$ cat src/rtl/uart_rx_pkg.sv
// Shared definitions for the UART receive path: FSM encoding, parity types
// and the legal parameter ranges of the frame checker.
package uart_rx_pkg;

    typedef enum logic [2:0] {
        ST_IDLE   = 3'd0,
        ST_START  = 3'd1,
        ST_DATA   = 3'd2,
        ST_PARITY = 3'd3,
        ST_STOP   = 3'd4
    } state_t;

    localparam logic PAR_EVEN = 1'b0;
    localparam logic PAR_ODD  = 1'b1;

    localparam int DATA_W_MIN    = 5;
    localparam int DATA_W_MAX    = 9;
    localparam int STOP_BITS_MIN = 1;
    localparam int STOP_BITS_MAX = 2;

endpackage

$ cat src/rtl/sat_counter.sv
// Saturating event counter; a clear wins over a same-cycle increment.
module sat_counter #(
    parameter int W = 8
) (
    input  logic         Clk,
    input  logic         Rst,
    input  logic         i_inc,
    input  logic         i_clr,
    output logic [W-1:0] o_cnt
);

    // Count events, stick at all-ones, clear synchronously on request.
    always_ff @(posedge Clk or negedge Rst) begin
        if (!Rst)
            o_cnt <= '0;
        else if (i_clr)
            o_cnt <= '0;
        else if (i_inc && (o_cnt != {W{1'b1}}))
            o_cnt <= o_cnt + 1'b1;
    end

endmodule

$ cat src/rtl/uart_frame_check.sv
// UART receive frame checker: walks start/data/parity/stop positions on each
// decided bit, deserialises the word, flags glitch/parity/stop errors and
// keeps saturating counts of each error type.
module uart_frame_check
    import uart_rx_pkg::*;
#(
    parameter int DATA_W    = 8,
    parameter int STOP_BITS = 1,
    parameter int ERR_CNT_W = 8
) (
    input  logic                 Clk,
    input  logic                 Rst,
    input  logic                 frame_start,
    input  logic                 bit_vld,
    input  logic                 sampled_bit,
    input  logic                 par_en,
    input  logic                 par_typ,
    input  logic                 clr_cnt,
    output logic [DATA_W-1:0]    data_out,
    output logic                 data_vld,
    output logic                 strt_glitch,
    output logic                 par_err,
    output logic                 stp_err,
    output logic                 busy,
    output logic [ERR_CNT_W-1:0] glitch_cnt,
    output logic [ERR_CNT_W-1:0] par_err_cnt,
    output logic [ERR_CNT_W-1:0] stp_err_cnt
);

    localparam int IDX_W = $clog2(DATA_W);

    state_t             r_state, w_state_nxt;
    logic [IDX_W-1:0]   r_bit_idx, w_bit_idx_nxt;
    logic [DATA_W-1:0]  r_shift, w_shift_nxt;
    logic               r_stop_idx, w_stop_idx_nxt;
    logic               r_par_fail, w_par_fail_nxt;
    logic               r_stp_fail, w_stp_fail_nxt;
    logic               r_par_en, r_par_typ;
    logic               w_latch;
    logic               w_stp_any;
    logic               w_glitch, w_par_ev, w_stp_ev, w_good;

    // Next-state and per-frame event decode; every non-IDLE move waits on bit_vld.
    always_comb begin
        w_state_nxt    = r_state;
        w_bit_idx_nxt  = r_bit_idx;
        w_shift_nxt    = r_shift;
        w_stop_idx_nxt = r_stop_idx;
        w_par_fail_nxt = r_par_fail;
        w_stp_fail_nxt = r_stp_fail;
        w_latch        = 1'b0;
        w_stp_any      = r_stp_fail | ~sampled_bit;
        w_glitch       = 1'b0;
        w_par_ev       = 1'b0;
        w_stp_ev       = 1'b0;
        w_good         = 1'b0;
        case (r_state)
            ST_IDLE: begin
                // A bit strobe coincident with frame_start belongs to no frame.
                if (frame_start) begin
                    w_state_nxt    = ST_START;
                    w_latch        = 1'b1;
                    w_par_fail_nxt = 1'b0;
                    w_stp_fail_nxt = 1'b0;
                end
            end
            ST_START: begin
                if (bit_vld) begin
                    if (sampled_bit) begin
                        w_glitch    = 1'b1;
                        w_state_nxt = ST_IDLE;
                    end else begin
                        w_state_nxt   = ST_DATA;
                        w_bit_idx_nxt = '0;
                    end
                end
            end
            ST_DATA: begin
                if (bit_vld) begin
                    w_shift_nxt = {sampled_bit, r_shift[DATA_W-1:1]};
                    if (r_bit_idx == IDX_W'(DATA_W-1)) begin
                        w_state_nxt    = r_par_en ? ST_PARITY : ST_STOP;
                        w_stop_idx_nxt = 1'b0;
                    end else begin
                        w_bit_idx_nxt = r_bit_idx + 1'b1;
                    end
                end
            end
            ST_PARITY: begin
                if (bit_vld) begin
                    if (sampled_bit != (^r_shift ^ r_par_typ))
                        w_par_fail_nxt = 1'b1;
                    w_state_nxt    = ST_STOP;
                    w_stop_idx_nxt = 1'b0;
                end
            end
            ST_STOP: begin
                if (bit_vld) begin
                    if (r_stop_idx == 1'(STOP_BITS-1)) begin
                        w_par_ev       = r_par_fail;
                        w_stp_ev       = w_stp_any;
                        w_good         = !r_par_fail && !w_stp_any;
                        w_par_fail_nxt = 1'b0;
                        w_stp_fail_nxt = 1'b0;
                        w_state_nxt    = ST_IDLE;
                    end else begin
                        w_stp_fail_nxt = w_stp_any;
                        w_stop_idx_nxt = r_stop_idx + 1'b1;
                    end
                end
            end
            default: w_state_nxt = ST_IDLE;
        endcase
    end

    // FSM and frame-tracking registers; reset drops any partial frame.
    always_ff @(posedge Clk or negedge Rst) begin
        if (!Rst) begin
            r_state    <= ST_IDLE;
            r_bit_idx  <= '0;
            r_shift    <= '0;
            r_stop_idx <= 1'b0;
            r_par_fail <= 1'b0;
            r_stp_fail <= 1'b0;
            r_par_en   <= 1'b0;
            r_par_typ  <= 1'b0;
        end else begin
            r_state    <= w_state_nxt;
            r_bit_idx  <= w_bit_idx_nxt;
            r_shift    <= w_shift_nxt;
            r_stop_idx <= w_stop_idx_nxt;
            r_par_fail <= w_par_fail_nxt;
            r_stp_fail <= w_stp_fail_nxt;
            if (w_latch) begin
                r_par_en  <= par_en;
                r_par_typ <= par_typ;
            end
        end
    end

    // Registered outputs: one-cycle event pulses, held data word, busy flag.
    always_ff @(posedge Clk or negedge Rst) begin
        if (!Rst) begin
            data_out    <= '0;
            data_vld    <= 1'b0;
            strt_glitch <= 1'b0;
            par_err     <= 1'b0;
            stp_err     <= 1'b0;
            busy        <= 1'b0;
        end else begin
            if (w_good)
                data_out <= r_shift;
            data_vld    <= w_good;
            strt_glitch <= w_glitch;
            par_err     <= w_par_ev;
            stp_err     <= w_stp_ev;
            busy        <= (w_state_nxt != ST_IDLE);
        end
    end

    sat_counter #(.W(ERR_CNT_W)) u_glitch_cnt (
        .Clk(Clk), .Rst(Rst), .i_inc(w_glitch), .i_clr(clr_cnt), .o_cnt(glitch_cnt)
    );
    sat_counter #(.W(ERR_CNT_W)) u_par_cnt (
        .Clk(Clk), .Rst(Rst), .i_inc(w_par_ev), .i_clr(clr_cnt), .o_cnt(par_err_cnt)
    );
    sat_counter #(.W(ERR_CNT_W)) u_stp_cnt (
        .Clk(Clk), .Rst(Rst), .i_inc(w_stp_ev), .i_clr(clr_cnt), .o_cnt(stp_err_cnt)
    );

endmodule

$ cat config.mk
export PLATFORM = ihp-sg13g2
export DESIGN_NAME = uart_frame_check
export DESIGN_NICKNAME = d
export VERILOG_FILES = /design/src/rtl/uart_rx_pkg.sv /design/src/rtl/sat_counter.sv /design/src/rtl/uart_frame_check.sv
export SDC_FILE = /design/constraint.sdc
export NUM_CORES = 1
export LEC_CHECK = 0
export ABC_AREA = 1
export ABC_CLOCK_PERIOD_IN_PS = 1430
export BUFFER_PORTS_ARGS = -buffer_cell sg13g2_buf_2
export CAP_MARGIN = 30
export CORE_AREA = 20 20 98 139
export CTS_CLUSTER_SIZE = 7
export DETAILED_ROUTE_END_ITERATION = 10
export DIE_AREA = 0 0 118 159
export GPL_TIMING_DRIVEN = 0
export PLACE_DENSITY = 0.77
export SLEW_MARGIN = 20
export SYNTH_ARGS = -nofsm -noshare
export SYNTH_HDL_FRONTEND = slang
export SYNTH_HIERARCHICAL = 1
export SYNTH_SLANG_ARGS = --single-unit
export TNS_END_PERCENT = 10
$ cat constraint.sdc
create_clock -name Clk -period 1.43 [get_ports Clk]
set_input_delay 0 -clock Clk [delete_from_list [all_inputs] [get_ports Clk]]
set_output_delay 0 -clock Clk [all_outputs]
set_load 0.02 [all_outputs]
$ cat ihp-sg13g2_excerpts/config.mk
# Some lines of ihp-sg13g2/config.mk
# The design's config.mk overrides what is set with ?=.
export DONT_USE_CELLS += \
sg13g2_lgcp_1 \
sg13g2_sighold \
sg13g2_slgcp_1 \
sg13g2_dfrbp_2
export CORE_MARGIN ?= 17.5
export PLACE_DENSITY ?= 0.65
export MIN_ROUTING_LAYER    ?= Metal2
export MAX_ROUTING_LAYER    ?= Metal5
$ cat ihp-sg13g2_excerpts/tech.lef
# Some lines of ihp-sg13g2/lef/sg13g2_tech.lef
LAYER Metal1
  TYPE ROUTING ;
  DIRECTION HORIZONTAL ;
  PITCH 0.42 ;
  WIDTH 0.16 ;
END Metal1
LAYER Metal2
  TYPE ROUTING ;
  DIRECTION VERTICAL ;
  PITCH 0.48 ;
  WIDTH 0.20 ;
END Metal2
LAYER Metal3
  TYPE ROUTING ;
  DIRECTION HORIZONTAL ;
  PITCH 0.42 ;
  WIDTH 0.20 ;
END Metal3
LAYER Metal4
  TYPE ROUTING ;
  DIRECTION VERTICAL ;
  PITCH 0.48 ;
  WIDTH 0.20 ;
END Metal4
LAYER Metal5
  TYPE ROUTING ;
  DIRECTION HORIZONTAL ;
  PITCH 0.42 ;
  WIDTH 0.20 ;
END Metal5
# Some lines of ihp-sg13g2/lef/sg13g2_stdcell.lef
SITE CoreSite
  CLASS CORE ;
  SIZE 0.48 BY 3.78 ;
END CoreSite
$ cat ihp-sg13g2_excerpts/setRC.tcl
# Some lines of ihp-sg13g2/setRC.tcl
# kohm/um and pF/um, for estimates until the routed wires are extracted.
set_layer_rc -layer Metal2 -resistance 2.53519E-03 -capacitance 1.69121E-04
set_layer_rc -layer Metal3 -resistance 1.54329E-03 -capacitance 1.82832E-04
set_layer_rc -layer Metal4 -resistance 6.31424E-04 -capacitance 1.66454E-04
set_layer_rc -layer Metal5 -resistance 6.84051E-04 -capacitance 8.57431E-05
set_wire_rc -signal -resistance 2.07259E-03 -capacitance 1.73072E-04
set_wire_rc -clock -resistance 2.48603E-03 -capacitance 1.44812E-04
$ cat ihp-sg13g2_excerpts/cells.lib
/* Parts of the Liberty data used for synthesis and timing (excerpt, values as in the source).
   Cells: for some kinds of gate, the type with the most instances after synthesis of the first run.
   Some cells of the worst setup path after layout of the first run are included. Delay tables are
   given for some arcs of that path. Other cells, attributes and tables are omitted. */
/* ihp-sg13g2/lib/sg13g2_stdcell_typ_1p20V_25C.lib */
library (sg13g2_stdcell_typ_1p20V_25C) {
  delay_model : table_lookup;
  capacitive_load_unit (1,pf);
  leakage_power_unit : "1pW";
  time_unit : "1ns";
  voltage_unit : "1V";
  nom_temperature : 25;
  nom_voltage : 1.2;
  operating_conditions (sg13g2_stdcell_typ_1p20V_25C) {
    process : 1;
    temperature : 25;
    voltage : 1.2;
  }
  lu_table_template (TIMING_DELAY_7x7ds1) {
    variable_1 : input_net_transition;
    variable_2 : total_output_net_capacitance;
  }
  cell (sg13g2_dfrbpq_1) {
    area : 48.9888;
    cell_leakage_power : 510.516;
    pin (Q) {
      direction : "output";
      function : "IQ";
      timing () {
        related_pin : "CLK";
        timing_sense : non_unate;
        timing_type : rising_edge;
        cell_rise (TIMING_DELAY_7x7ds1) {
          index_1 ("0.0186, 0.0966, 0.174, 0.3294, 0.6408, 1.263, 2.5074");
          index_2 ("0.001, 0.0234, 0.039, 0.0648, 0.108, 0.18, 0.3");
          values ( \
            "0.156312, 0.221556, 0.264872, 0.336742, 0.456284, 0.655461, 0.98727", \
            "0.193883, 0.259702, 0.303134, 0.374646, 0.494267, 0.693571, 1.02603", \
            "0.219552, 0.28525, 0.328671, 0.400172, 0.519756, 0.718981, 1.05283", \
            "0.258003, 0.323679, 0.367198, 0.438686, 0.558207, 0.75734, 1.0894", \
            "0.313349, 0.378983, 0.422406, 0.494019, 0.613563, 0.812697, 1.14462", \
            "0.389671, 0.455303, 0.498808, 0.570266, 0.689911, 0.889149, 1.22102", \
            "0.492522, 0.55849, 0.601935, 0.673454, 0.793027, 0.992345, 1.32417" \
          );
        }
      }
    }
    pin (CLK) {
      direction : "input";
      capacitance : 0.00276968;
    }
    pin (D) {
      direction : "input";
      capacitance : 0.00141962;
    }
    pin (RESET_B) {
      direction : "input";
      capacitance : 0.00508666;
    }
    ff (IQ,IQN) {
      clear : "RESET_B'";
      clocked_on : "CLK";
      next_state : "D";
    }
  }
  cell (sg13g2_inv_1) {
    area : 5.4432;
    cell_leakage_power : 63.0032;
    pin (Y) {
      direction : "output";
      function : "!(A)";
    }
    pin (A) {
      direction : "input";
      capacitance : 0.00286745;
    }
  }
  cell (sg13g2_nand2_1) {
    area : 7.2576;
    cell_leakage_power : 81.2456;
    pin (Y) {
      direction : "output";
      function : "!(A*B)";
      timing () {
        related_pin : "A";
        timing_sense : negative_unate;
        timing_type : combinational;
        cell_rise (TIMING_DELAY_7x7ds1) {
          index_1 ("0.0186, 0.0966, 0.174, 0.3294, 0.6408, 1.263, 2.5074");
          index_2 ("0.001, 0.0234, 0.039, 0.0648, 0.108, 0.18, 0.3");
          values ( \
            "0.022718, 0.0868603, 0.130096, 0.20142, 0.320847, 0.520133, 0.85146", \
            "0.0437056, 0.129513, 0.174291, 0.246105, 0.365471, 0.565524, 0.89649", \
            "0.0541793, 0.163308, 0.213434, 0.287968, 0.407899, 0.606988, 0.938816", \
            "0.0673349, 0.215685, 0.278617, 0.36541, 0.493274, 0.695091, 1.0268", \
            "0.0822709, 0.29173, 0.37664, 0.49014, 0.644312, 0.865312, 1.20561", \
            "0.0964593, 0.388683, 0.511224, 0.665425, 0.871485, 1.1448, 1.53076", \
            "0.10454, 0.507495, 0.681373, 0.905076, 1.19194, 1.56387, 2.05647" \
          );
        }
      }
    }
    pin (A) {
      direction : "input";
      capacitance : 0.00288593;
    }
    pin (B) {
      direction : "input";
      capacitance : 0.00297812;
    }
  }
}
# Word-level counts from Yosys, hierarchy flattened
# Index checks and enable logic that the tools add are counted.
# word_totals
register_bits	56
input_bits	8
elab_cells	115
# op_classes
n_addsub	5
eq_ne	19
mux	50
bitwise	3
n_reduce_logical	21
# op_table
cell	n
2-to-1 mux 8 bit	6
2-to-1 mux 3 bit	12
2-to-1 mux 1 bit	26
adder 8 x 1 -> 8 bit, second input constant	3
!= test 8 bit, second input constant	3
!= test 2 bit, second input constant	10
case mux 3 bit (5 select lines)	1
AND reduction 5 bit	2
nonzero test 2 bit	5
nonzero test 3 bit	3
parity 8 bit	1
== test 3 x 2 -> 1 bit, second input constant	2
== test 3 bit, second input constant	2
case mux 1 bit (3 select lines)	2
case mux 3 bit (2 select lines)	1
AND reduction 6 bit	1
logical AND 1 bit	4
adder 3 x 1 -> 3 bit, second input constant	1
== test 3 x 1 -> 1 bit, second input constant	1
logical NOT 3 bit	1
AND reduction 3 bit	1
logical NOT 1 bit	2
2-to-1 mux 2 bit	1
case mux 1 bit (2 select lines)	1
other kinds (6)	6

# Longest topological paths before layout
# Gate-level depths: netlist of the first run.
# logic_depth
word_depth	8
depth_mapped	10
depth_no_buf	10

# By module
# Netlist of the first run, hierarchy kept.
# by_module_without_submodules
module	n_inst	cells_each	area_each_um2	seq_area_each_um2
uart_frame_check	1	152	2554.6	1469.7
sat_counter	3	59	812.9	391.9

# Least setup slack after synthesis of the first run
# Ideal clock, no wire load.
# synth_timing
kind	reg-to-reg
from	register u_glitch_cnt.o_cnt[0]
to	register u_glitch_cnt.o_cnt[2]
setup_time_ns	0.119
arrival_ns	1.011
required_time_ns	1.311
setup_slack_ns	0.299
path_stages_with_launch	8
n_path_buf	0
synth_period_minus_slack_ns	1.131
path_cell_list	dfrbpq_1 -> nand3_1 -> nor3_2 -> nand4_1 -> nand2_2 -> nand2_2 -> nand2_1 -> nand2_1
# synth_via
elab_chain_len	3
# synth_lines
element	line	source
start: declaration	sat_counter.sv:9	output logic [W-1:0] o_cnt
start signal: assignment	sat_counter.sv:19	o_cnt <= o_cnt + 1'b1;
adder 8 x 1 -> 8 bit or != test 8 bit (tied branches)	sat_counter.sv:19, sat_counter.sv:18	
2-to-1 mux 8 bit or logical AND 1 bit (tied branches)	sat_counter.sv:18	else if (i_inc && (o_cnt != {W{1'b1}}))
2-to-1 mux 8 bit or nonzero test 2 bit (tied branches)	--	
# Several ways; a longest one is shown, not always the timed one. The select of a mux whose other input is x is not followed.
# A chain may end at the register's enable or synchronous reset.

# Worst setup path in the final report of the first run
# layout_timing
from	register u_par_cnt.o_cnt[0]
to	register u_par_cnt.o_cnt[5]
# layout_via
elab_chain_len	3
# layout_lines
element	line
start: declaration	sat_counter.sv:9
start signal: assignment	sat_counter.sv:19
adder 8 x 1 -> 8 bit or != test 8 bit (tied branches)	sat_counter.sv:19, sat_counter.sv:18
2-to-1 mux 8 bit or logical AND 1 bit (tied branches)	sat_counter.sv:18
2-to-1 mux 8 bit or nonzero test 2 bit (tied branches)	--
# Several ways; a longest one is shown, not always the timed one. The select of a mux whose other input is x is not followed.

# The excerpt's cells in the synthesized netlist of the first run
# synth_cells_by_type
cell	n	area_um2
nand2_1	70	508.0
dfrbpq_1	54	2645.4
inv_1	43	234.1
types not in the excerpt (24)	162	1605.7
all cells	329	4993.2

# Worst setup path after layout of the first run, arc by arc
# With extracted wires. A load is pins plus wire; the timer also models wire resistance, so a delay can differ from the table's value at that load.
# layout_path_start
kind	reg-to-reg
launch_clock_arrival_ns	0.2215
# layout_arcs
cell	pins	edges	wire_delay_in_ns	input_transition_ns	fanout	output_load_pF	arc_delay_ns	out_arrival_ns
dfrbpq_1	CLK->Q	rise->rise	0.0000	0.0472	6	0.0252	0.2402	0.4617
nand3_1	B->Y	rise->fall	0.0002	0.1080	3	0.0183	0.1942	0.6562
nor3_2	C->Y	fall->rise	0.0003	0.1737	4	0.0168	0.1628	0.8193
nand4_1	A->Y	rise->fall	0.0002	0.1525	4	0.0200	0.2636	1.0831
nand2_2	A->Y	fall->rise	0.0003	0.2557	7	0.0335	0.1504	1.2338
nand2_2	A->Y	rise->fall	0.0002	0.1270	4	0.0164	0.0972	1.3313
nand2_1	A->Y	fall->rise	0.0001	0.0750	1	0.0055	0.0538	1.3852
nand2_1	A->Y	rise->fall	0.0001	0.0420	1	0.0028	0.0450	1.4303
# layout_path_end
arrival_ns	1.4303
required_time_ns	1.5380
setup_slack_ns	0.1077

==> impl_summary.md, run 1 <==
Status
The run finished with clean final reports.

Worst setup path
The slowest stage of the critical path is the sg13g2_nand4_1 cell. Data arrives at the worst endpoint at 1.43 ns. The critical path data required time is 1.54 ns. The worst setup path is launched from a flip-flop. The largest single stage delay on the critical path is 0.26 ns. The critical path goes through nand3_1 > nor3_2 > nand4_1 > nand2_2 > nand2_2 > nand2_1 > nand2_1. In this run the critical register-to-register path is captured at u_par_cnt/o_cnt[5]. The largest driver fanout on the critical path is 7. In this run the register-to-register setup slack is 0.11 ns. STA classifies the critical path endpoint as a flip-flop.

The worst register-to-register path begins at u_par_cnt/o_cnt[0]. The critical path in this run is classified as flip-flop to flip-flop. Tracing the worst setup path back leads to its startpoint at u_par_cnt/o_cnt[0]. The number of cells on the worst reg-to-reg path is 7. The critical path contains buffers and inverters numbering 0 combined.

The cell class contributing the biggest share of worst-path delay is simple AND/OR/NAND/NOR gates.

Global routing
The first global-routing pass estimated 14.18 mm of wire. The pin count of the biggest net entering global routing is 9. The number of global-route vias before repair is 2271.

The number of antenna violations at the first check in global routing is 0. After global routing the overflow that remains totals 0. The combined global-route utilization of all metal layers is 6.703%.

STA
The max-fanout violation count is 0. Setup total negative slack on the finished layout was measured at 0 ns. The number of hold violations in the final report came to 0. For the pin with the worst max-slew slack, the measured transition is 0.3210 ns. On the final layout, the worst hold slack is 0.03805 ns. The setup skew after layout is 0.006247 ns. The clock period could shrink to 1.322 ns. Setup repair after global routing could not meet its margin everywhere. The max-slew violation count is 0. The worst pin sits at a relative slew slack of 87.20%. The final period utilization is 92.47%. The total of endpoints with negative setup slack in the final report is 0. Based on the critical path, the design can be clocked at up to 756.3 MHz.

Power and ir drop
The analysis attributes to net switching a power of 0.0009937 W. In this run switching power makes up 24.35% of total power. Combinational cells account for 22.0% of the total power. The static leakage power is 223.1 nW.

For this design the ratio of total power to cell area is 710.7 nW/um^2. The internal power is 0.003087 W. The clock group share of total power is 13.1%. VDD sags by at most 9384 uV.

Per report_power, the sequential group accounts for 64.8% of the total.

Layout
For this run, the share of the core covered by cells in the final layout is 65.12%. Cells with a size suffix above 1 make up 21.98% of the layout. In the final design database the tool counted 413 nets. The repair_antennas step left the layout with diodes totalling 0. The area growth from synthesis to layout is 15.01%.

Floorplanning
45 I/O pins were placed. Across the placement rows, the number of tap cells is 0. The overall die width is 118 um. The die span in y is 159 um. The area of the die is 18760 sq um.

The region available for standard cell placement spans 8818 sq um. The effective utilization at floorplan is 56.63%. Row generation in the floorplan step produced 30 rows.

Clocking
The clock sink total is 54. The cell sitting at the root of the clock tree is a sg13g2_buf_4. Clock tree synthesis inserted a total of 9 buffers. The H-tree generated during clock tree synthesis spans 3 levels. The number of buffers on the longest clock path is 2. Clock-pin slew was measured on the worst setup and hold paths at 0.05 ns. TritonCTS built the clock tree. The clock latency at the later pin of the worst-skew pair is 0.23 ns.

Routing
Summing over every cut layer, the via total after detailed routing is 2399. In the routed layout, each cell is associated on average with a via count of 5.923. After detailed routing, the average wire length per cell comes to 22.32 um. The number of detailed-routing iterations run before antenna repair is 4. The number of remaining DRC errors is 0. The wire length reported by the detailed router is 9.040 mm. The detail route stage leaves a number of antenna-violating nets equal to 0. In this run, the number of DRC markers left after iteration 0 of detailed routing was 137.

Yosys
The share of synthesized area spent on multiplexers is 0.3634%. The average size of a mapped cell is 15.18 sq um. The compound-gate portion of the synthesized area is 6.976%. The share of the synthesized area in the top cell type is 52.98%. Summing the areas of all and, or, nand and nor instances in the mapped netlist gives 30.92% of the synthesized area.

Of the synthesized area, sequential elements account for 52.98%. By area the synthesized netlist is led by sg13g2_dfrbpq_1 53%, sg13g2_nand2_1 10%, sg13g2_nand3_1 7.1%, sg13g2_inv_1 4.7%, sg13g2_a21oi_1 4.0%. The synthesized area is 4993 sq um. The combinational family with the most area after synthesis is simple AND/OR/NAND/NOR gates.

After synthesis the netlist holds a flip-flop and latch count of 54. The number of warnings printed during yosys synthesis is 6. After Yosys synthesis, XOR and XNOR cells account for 2.326% of the synthesized area. When the netlist entered floorplanning its net count stood at 337. Synthesis produced a netlist whose cell count is 329. The most area-hungry cell type in the Yosys netlist is sg13g2_dfrbpq_1. The netlist uses 27 different library cells.

Placed design
The half-perimeter wire length after placement is 7.047 mm. The global placer's final weighted congestion is 0.4830. In this run the tool buffered the top-level ports with 44 buffer cells.

Flow run
The tool flagged a number of max-cap violations equal to 0.

Min path
The path with the worst hold slack has its endpoint at r_par_en. The worst hold path was traced through 3 stages. The startpoint of the most critical hold path is frame_start. The worst hold path belongs to the class input port to flip-flop.
## Yosys cell counts
library cell     number
sg13g2_nand3b_1       1
sg13g2_buf_8          1
sg13g2_nor2_1        23
sg13g2_inv_1         43
sg13g2_nand4_1        9
sg13g2_nor3_2         5
sg13g2_o21ai_1       12
sg13g2_buf_4          1
sg13g2_xnor2_1        7
sg13g2_nor2_2         3
sg13g2_nand2b_1       1
sg13g2_inv_2          3
sg13g2_nand2_1       70
sg13g2_or3_1          1
sg13g2_buf_2          3
sg13g2_nor4_2         1
sg13g2_and2_1         1
sg13g2_xor2_1         1
sg13g2_a21oi_1       22
sg13g2_nand3_1       39
sg13g2_nor3_1        13
sg13g2_mux2_1         1
sg13g2_dfrbpq_1      54
sg13g2_nor4_1         1
sg13g2_a22oi_1        1
sg13g2_a21oi_2        2
sg13g2_nand2_2       10
## area by class of cell
type,instances,area (sq um)
buffer,5,65.32
clock buffer,9,130.6
clock inverter,2,10.89
fill,440,3075
inverter,46,255.8
multi-input combinational,224,2048
sequential,54,2649
timing repair buffer,65,582.4
## routing by layer
layer / up-vias / track usage, % / wire, um
Metal1: 1276 / - / -
Metal2: 1072 / 19.61 / 5376
Metal3: 51 / 8.552 / 3347
Metal4: 0 / 0 / 315
Metal5: - / 0 / 0
## state kept, by name (all words and copies together), names as in the netlist
signal / cells
strt_glitch: 1
par_err: 1
stp_err: 1
data_out: 8
r_state: 3
r_par_typ: 1
u_par_cnt/o_cnt: 8
r_bit_idx: 3
r_par_en: 1
busy: 1
u_stp_cnt/o_cnt: 8
r_par_fail: 1
u_glitch_cnt/o_cnt: 8
r_shift: 8
data_vld: 1
## timing repair
item | in CTS | in global routing
hold buffers | 2 | 1
gates resized for setup | 0 | 6
endpoints found under the setup margin | 0 | 13
setup buffers | 0 | 2
hold endpoints to repair | 2 | 1
## how the worst max path moves through the flow
stage | to | slack [ns] | cells past startpoint
finish | u_par_cnt/o_cnt[5] | 0.11 | 7
global route | u_par_cnt/o_cnt[5] | -0.008 | 7
floorplan | u_glitch_cnt/o_cnt[2] | 0.30 | 7
detailed placement | u_par_cnt/o_cnt[5] | 0.07 | 7
CTS | u_par_cnt/o_cnt[5] | 0.05 | 7
global placement | u_par_cnt/o_cnt[4] | 0.09 | 7
## through the flow
stage / cell area [sq um] / setup WS (ns) / instances / total power, W
global route: 5743 / -0.007824 / 405 / 0.004271
finish: 5743 / 0.1077 / 405 / 0.004081
CTS: 5683 / 0.04916 / 402 / 0.004103
detailed placement: 5509 / 0.06905 / 389 / 0.003566
global placement: 5392 / 0.09408 / 373 / 0.003512
floorplan: 4993 / 0.2995 / 329 / 0.003261
## cell families (layout without fill, tap and decap cells)
kind of cell / Yosys count / count (layout)
compound gates: 37 / 37
xor+xnor: 8 / 8
buf+inv: 51 / 127
flops: 54 / 54
mux: 1 / 1
simple gates: 178 / 178
## power by group through the flow
stage,sequential (W),combinational [W],clock [W]
after detailed placement,0.00267,0.000892,0
after floorplan,0.00272,0.000543,0
after global routing,0.00267,0.000993,0.000611
after CTS,0.00264,0.000899,0.000561
after global placement,0.00266,0.000850,0
final,0.00265,0.000900,0.000535
## worst register-to-register path: stages, from the launching register on
cell and delay, ns:
sg13g2_dfrbpq_1 0.24, sg13g2_nand3_1 0.19, sg13g2_nor3_2 0.16, sg13g2_nand4_1 0.26, sg13g2_nand2_2 0.15, sg13g2_nand2_2 0.10, sg13g2_nand2_1 0.05, sg13g2_nand2_1 0.05
## cells in the final DEF (no fill, tap or decap), drive strengths merged
master	count
or3	1
and2	1
dfrbpq	54
buf	76
nand3	39
a22oi	1
nand3b	1
inv	48
nor4	2
a21oi	24
nor3	18
xnor2	7
nor2	26
mux2	1
nand4	9
dlygate4sd3	3
o21ai	12
nand2	80
nand2b	1
xor2	1
Note: power is estimated with default switching activity, not from simulation.
==> inputs of run 2 (changes only) <==
--- a/config.mk
+++ b/config.mk
@@ -11,8 +11,8 @@
 export CAP_MARGIN = 30
-export CORE_AREA = 20 20 98 139
+export CORE_AREA = 20 20 108 154
 export CTS_CLUSTER_SIZE = 7
 export DETAILED_ROUTE_END_ITERATION = 10
-export DIE_AREA = 0 0 118 159
+export DIE_AREA = 0 0 128 174
 export GPL_TIMING_DRIVEN = 0
-export PLACE_DENSITY = 0.77
+export PLACE_DENSITY = 0.62
 export SLEW_MARGIN = 20
--- a/constraint.sdc
+++ b/constraint.sdc
@@ -3,2 +3,2 @@
 set_output_delay 0 -clock Clk [all_outputs]
-set_load 0.02 [all_outputs]
+set_load 0.05 [all_outputs]
==> run 2 against run 1 <==
Net effect:
- worst setup slack got worse by 0.0061 ns
- sequential share of layout area barely moved
- combinational power up 16%
- critical path depth fell by 1
- final cell count up 0.25%
- utilization down 14 points
- sequential cell count unchanged
- largest cell class unchanged
==> impl_summary.md, run 2 (synthesis gave the netlist of run 1 again) <==
Status
The flow ran to the end, and the final reports show no timing, DRC or antenna violations.

STA
On the final layout, the worst hold slack is 0.02865 ns. Static timing analysis puts the maximum clock frequency at 752.8 MHz. At the pin with the least slew margin, the transition time is 0.4696 ns. The worst-case headroom to the max-slew limit is 81.27%.

Setup repair after global routing could not meet its margin everywhere. The max-slew violation count is 0. The max-fanout violation count is 0. The smallest clock period supported by the final layout is computed as 1.328 ns.

Setup violations remaining at the end of the flow were counted as 0. In the post-route analysis, the smallest setup slack over all paths is 0.1016 ns. The setup skew after layout is 0.005673 ns.

In the finished design, the share of the clock period the worst path needs comes to 92.89%. The number of hold violations in the final report is 0.

Power and ir drop
The peak supply drop is 8236 uV. The total net switching power is 0.001152 W. The share of total power in combinational logic is 24.5%.

The part of the power in registers is 62.3%. The static leakage power is 364.7 nW. The internal power is 0.003089 W. The share of total power dissipated in the clock network is 13.2%. The total power is 0.004242 W. Of the total power, the share spent switching nets is 27.17%. The power per standard cell area is 738.9 nW/um^2.

Global routing
Global routing used 5.808% of the available tracks across all layers. Summed over all layers, the global routing overflow is 0. Entering global routing, the biggest net connects 9 pins.

The number of antenna violations at the first check in global routing is 0. The first-pass GRT wire length is 14.57 mm. The number of global-route vias before repair is 2342.

Worst setup path
Counting buffers and inverters, the worst setup path is 6 cells deep. The startpoint class of the critical path is a flip-flop. The largest incremental delay on the critical path is 0.40 ns. Traced cell by cell, the critical path runs through nand2_1 > nor3_1 > nand2_2 > nand2_2 > nand2_1 > nand2_1. The cell class contributing the biggest share of worst-path delay is simple AND/OR/NAND/NOR gates.

The worst register-to-register path begins at r_state[0]. The type of element capturing the critical path is a flip-flop. The number of buffers and inverters on the critical path is 0. Measured in cells, the most critical reg-to-reg path has a length of 6. The reg2reg setup slack is 0.10 ns.

The largest driver fanout on the critical path is 7. The worst register-to-register path ends at u_glitch_cnt/o_cnt[5]. The critical path data arrival time is 1.45 ns. Counting stages on the worst path, the most repeated cell is sg13g2_nand2_1. The type of the worst setup path is flip-flop to flip-flop. For this design, the slowest cell found on the critical path is sg13g2_nor3_1. The critical path data required time is 1.55 ns.

Placed design
Routability-driven placement finished with a final weighted congestion of 0.4754. Once placement completed, the tool counted placed cells totaling 389. The count of buffers added on input and output ports is 44. Detailed placement finished with a half-perimeter wire length of 6.900 mm. The post-placement setup slack is 0.007518 ns.

The placed instance area is 5509 sq um.

Floorplanning
The overall die width is 128 um. The count of inserted tapcells is 0. The number of placement rows is 34.

The core footprint is 11290 sq um. The number of top-level pins is 45. The floorplan step set the die height to 174 um. The die covers 22270 sq um. The initial utilization of the core area, before any placement, comes to 44.23%.

Layout
The number of cells in the finished layout apart from fillers is 406. The most common library cell in the layout ignoring fill and taps is sg13g2_nand2_1. Leaving out fill and tap cells, the most frequent cells in the layout are 70 x sg13g2_nand2_1, 53 x sg13g2_dfrbpq_1, 49 x sg13g2_buf_2, 45 x sg13g2_inv_1, 39 x sg13g2_nand3_1. The proportion of layout cells with a drive suffix above 1 is 21.43%. The repair_antennas step left the layout with diodes totalling 0.

After the last flow step, the layout net total stands at 414. Compared with the post-synthesis result, the final layout area differs by 14.97%. After routing the design area is 5741 sq um.

Clocking
The total clock buffers created by CTS is 9. The clock passes through at most 2 buffers. The H-tree depth is 3.

The clock transition at the registers of the reported paths is 0.05 ns. TritonCTS built the clock tree. The tree is rooted in a sg13g2_buf_4. The clock sink total is 54. Clock latency on the worst-skew pair, taken at its later pin, is 0.24 ns.

Min path
For hold timing, the worst endpoint is r_bit_idx[0]. The startpoint of the most critical hold path is bit_vld. The worst hold path passes through 3 cells. The type of the tightest min-delay check is input port to flip-flop.

Routing
The remaining antenna violation count is 0. The detail-routed net length per standard cell is 22.07 um. Summing over every cut layer, the via total after detailed routing is 2311. For this block, the initial DRC count from the detailed router was 74. For this run, design rule violations remaining after detail routing come to 0. The first detailed-routing pass took 4 iterations.

After detailed routing, the number of vias per cell comes to 5.692. The wire length reported by the detailed router is 8.959 mm.

Flow run
Max-cap violations in this run came to 0.
==> run 2: cell count changes in the layout (fill, tap and decap cells not counted) <==
cell             change
sg13g2_nor3_2        -1
sg13g2_dfrbpq_1      +1
sg13g2_nor3_1        +1
sg13g2_dfrbpq_2      -1
sg13g2_buf_1         +1
==> run 2: worst register-to-register path, stage by stage, from the launching register on <==
cell,delay [ns]
sg13g2_dfrbpq_1,0.25
sg13g2_nand2_1,0.14
sg13g2_nor3_1,0.40
sg13g2_nand2_2,0.23
sg13g2_nand2_2,0.09
sg13g2_nand2_1,0.06
sg13g2_nand2_1,0.03
==> run 2: through the flow <==
step / setup TNS [ns] / utilization [%]
6_report: 0 / 50.85
5_1_grt: -0.03505 / 50.85
4_1_cts: 0 / 50.55
3_5_place_dp: 0 / 48.79
3_3_place_gp: 0 / 47.77
2_1_floorplan: 0 / -
==> run 2: worst max-delay path by stage <==
stage	endpoint	from
after global placement	u_stp_cnt/o_cnt[5]	r_state[1]
after global routing	u_glitch_cnt/o_cnt[1]	r_state[0]
final	u_glitch_cnt/o_cnt[5]	r_state[0]
after detailed placement	u_stp_cnt/o_cnt[5]	r_state[1]
after CTS	u_par_cnt/o_cnt[1]	r_state[1]
after floorplan	u_glitch_cnt/o_cnt[2]	u_glitch_cnt/o_cnt[0]
==> run 2: final cells by class <==
| cell class | count | area (sq um) |
|---|---|---|
| fill | 688 | 5548 |
| sequential | 54 | 2647 |
| multi-input combinational | 224 | 2041 |
| timing repair buffer | 66 | 589.7 |
| inverter | 46 | 255.8 |
| clock buffer | 9 | 130.6 |
| buffer | 5 | 65.32 |
| clock inverter | 2 | 10.89 |
==> run 2: layer usage <==
layer	routed length, um	track usage (%)	up-vias
Metal5	0	0	-
Metal4	70	0	0
Metal3	3772	8.912	19
Metal2	5116	14.91	1013
Metal1	-	-	1279
==> run 2: repair_timing <==
item                                   CTS  global route
setup endpoints to repair                1            15
pin swaps                                0             2
setup buffers                            0             3
gates resized for setup                  1             3
hold buffers                             3             0
cloned                                   0             0
endpoints found under the hold margin    3             0
==> run 2: power groups by stage <==
| stage | logic, W | clock network, W | registers, W |
|---|---|---|---|
| 3_5_place_dp | 0.00104 | 0 | 0.00267 |
| 2_1_floorplan | 0.000543 | 0 | 0.00286 |
| 3_3_place_gp | 0.00101 | 0 | 0.00267 |
| 5_1_grt | 0.00115 | 0.000638 | 0.00266 |
| 6_report | 0.00104 | 0.000560 | 0.00264 |
| 4_1_cts | 0.00105 | 0.000589 | 0.00264 |
==> inputs of run 3 (changes only) <==
Settings changed: ABC_CLOCK_PERIOD_IN_PS 1430 to 1700, CTS_BUF_LIST set to sg13g2_buf_8.
Clock period 1.43 ns to 1.7 ns, I/O delays scaled along.
==> run 3 against run 2 <==
Net effect:
- first-iteration DRC count up 22%
- critical path type unchanged
- die area unchanged
- hold slack worse by 0.014 ns
- highest routed layer unchanged
- clock-buffer cell count unchanged
- maximum frequency down 5.5%
- critical endpoint is now u_stp_cnt/o_cnt[5]
==> impl_summary.md, run 3 (synthesis gave the netlist of run 1 again) <==
Status
The flow ran to the end, and the final reports show no timing, DRC or antenna violations.

Global routing
Across every metal layer, demand over resource in global routing totals 5.854%. The pin count of the biggest net entering global routing is 9. The number of antenna violations at the first check in global routing was 0. Summed over all layers, the global routing overflow is 0. The first-pass GRT wire length is 14.62 mm. The number of global-route vias before repair was 2329.

Layout
The number of antenna diodes in the final layout is 0. Leaving out fill and tap cells, the most frequent cells in the layout are 70 x sg13g2_nand2_1, 54 x sg13g2_dfrbpq_1, 47 x sg13g2_buf_2, 45 x sg13g2_inv_1, 39 x sg13g2_nand3_1. The most common library cell in the layout ignoring fill and taps is sg13g2_nand2_1. In the final layout, the share of cells above drive strength 1 is 20.45%. The total number of nets in the final design is 409.

The layout overhead on the synthesized area is 15.12%.

Clocking
The total clock buffers created by CTS is 9. The clock root buffer is sg13g2_buf_8. The clock sink total is 54. The clock passes through at most 2 buffers. The clock latency at the later pin of the worst-skew pair is 0.18 ns.

Clock-pin slew was measured on the worst setup and hold paths at 0.03 ns. TritonCTS built the clock tree. The clock tree synthesis step divided the H-tree into 3 levels. Once the clock tree was built, the resizer swapped 0 gates to a different size.

Placed design
The HPWL after detailed placement is 6.900 mm. The count of input and output buffers is 44. At the end of routability-driven placement, the weighted congestion stood at 0.4754.

Worst setup path
The type of the worst setup path is flip-flop to flip-flop. The count of buffer and inverter cells on the critical path is 0. The type of element capturing the critical path is a flip-flop.

The end of the worst register-to-register path is u_stp_cnt/o_cnt[5]. In this design, the stage delay of the slowest critical-path cell is 0.41 ns. On the critical path the largest part of the delay comes from simple AND/OR/NAND/NOR gates.

The depth of the worst register-to-register path is 7. In this run the worst setup path terminates at u_stp_cnt/o_cnt[5]. Walking the worst path, the cells encountered are nor2_2 > nand2_2 > nor3_1 > nand2_2 > nand2_2 > nand2_1 > nand2_1. Along the worst path, the maximum fanout reaches 7.

The reg2reg setup slack is 0.29 ns. In this run the number of cells on the critical path is 7. The critical path data arrival time is 1.47 ns. The largest individual stage delay along the critical path comes from the cell sg13g2_nor3_1. STA classifies the critical path startpoint as a flip-flop. The worst setup path startpoint is r_state[1]. The cell that appears most often on the critical path is sg13g2_nand2_2. The critical path data required time is 1.76 ns.

The start of the worst register-to-register path is r_state[1].

Floorplanning
The effective utilization at floorplan is 44.23%. The die span in y is 174 um. Row generation in the floorplan step produced 34 rows. The number of top-level pins is 45. The overall die width is 128 um. The area of the die is 22270 sq um. The count of inserted tapcells is 0. After floorplanning, the core was sized to cover 11290 sq um.

STA
Setup repair after global routing left no endpoint under its margin. After layout, the worst path uses 82.67% of the clock period. The worst-case headroom to the max-slew limit is 80.19%. The number of hold violations in the final report was 0. The setup skew after layout is 0.002478 ns. In the final timing run, aggregate negative setup slack is 0 ns. The total of endpoints with negative setup slack in the final report is 0. The max-fanout violation count came to 0. The upper clock frequency limit is 711.6 MHz. The transition time of the tightest slew-check pin is 0.4968 ns. Across all hold checks on the routed design, the worst slack comes to 0.01490 ns. The worst path needs 1.405 ns of the cycle, external delays included. The max-slew violation count is 0.

Routing
The number of violations reported at the end of detailed-routing iteration 0 is 90. The remaining antenna violation count is 0. The length of routed Metal3 wiring is 3.756 mm. Summing over every cut layer, the via total after detailed routing is 2318. Wire segments on Metal4 add up to 45 um in the final route. The detailed-routing wirelength on Metal2 is 5.135 mm. The number of remaining DRC errors is 0. The routed design has 8.936 mm of wire. The number of detailed-routing iterations run before antenna repair is 4. The vias per cell is 5.781. The detail-routed net length per standard cell is 22.28 um.

Min path
In this run the worst hold path is classified as input port to flip-flop.

Power and ir drop
The peak supply drop is 9388 uV. The power per standard cell area is 660.8 nW/um^2. The total power is 0.003798 W. The static leakage power is 365.6 nW.

Flow run
Across the run, the number of max-cap violations was 0.
## run 3: area by class of cell
type,count,area (sq um)
buffer,5,65.32
clock buffer,9,212.3
clock inverter,2,10.89
fill,687,5541
inverter,46,255.8
multi-input combinational,224,2027
sequential,54,2645
timing repair buffer,61,531.6
## run 3: power breakdown
part           switching [W]  internal [W]  total, W
combinational       0.000564      0.000305  0.000869
clock               0.000305      0.000393  0.000699
sequential          0.000130       0.00210   0.00223
total                0.00100       0.00280   0.00380
## run 3: stage by stage
stage	worst slack (ns)	cell area [sq um]	cells	util (%)
finish	0.2947	5748	401	50.92
CTS	0.2698	5748	401	50.92
floorplan	0.4418	4993	329	-
global placement	0.2721	5392	373	47.77
detailed placement	0.2775	5509	389	48.79
global route	0.1094	5748	401	50.92
## run 3: what timing repair did
action,4_1_cts,5_1_grt
hold buffers,1,0
setup buffers,0,0
hold endpoints to repair,1,0
setup endpoints to repair,0,0
## run 3: worst reg2reg max path, stage by stage (launching register included)
cell             delay (ns)
sg13g2_dfrbpq_1        0.25
sg13g2_nor2_2          0.11
sg13g2_nand2_2         0.09
sg13g2_nor3_1          0.41
sg13g2_nand2_2         0.24
sg13g2_nand2_2         0.10
sg13g2_nand2_1         0.06
sg13g2_nand2_1         0.04
## run 3: worst min-delay path by stage
stage | startpoint | to | slack, ns | cells past startpoint
global placement | par_en | r_par_en | 0.18 | 3
floorplan | clr_cnt | u_glitch_cnt/o_cnt[7] | 0.05 | 1
finish | par_typ | r_par_typ | 0.01 | 2
global route | par_typ | r_par_typ | 0.008 | 2
CTS | par_typ | r_par_typ | 0.005 | 2
detailed placement | par_en | r_par_en | 0.19 | 3
## run 3: layer usage
metal	share of wire, %	vias to the layer above	GRT usage, %
Metal3	42	15	8.961
Metal5	0	-	0
Metal4	0.50	0	0
Metal2	57	1032	15.05
Metal1	-	1271	-
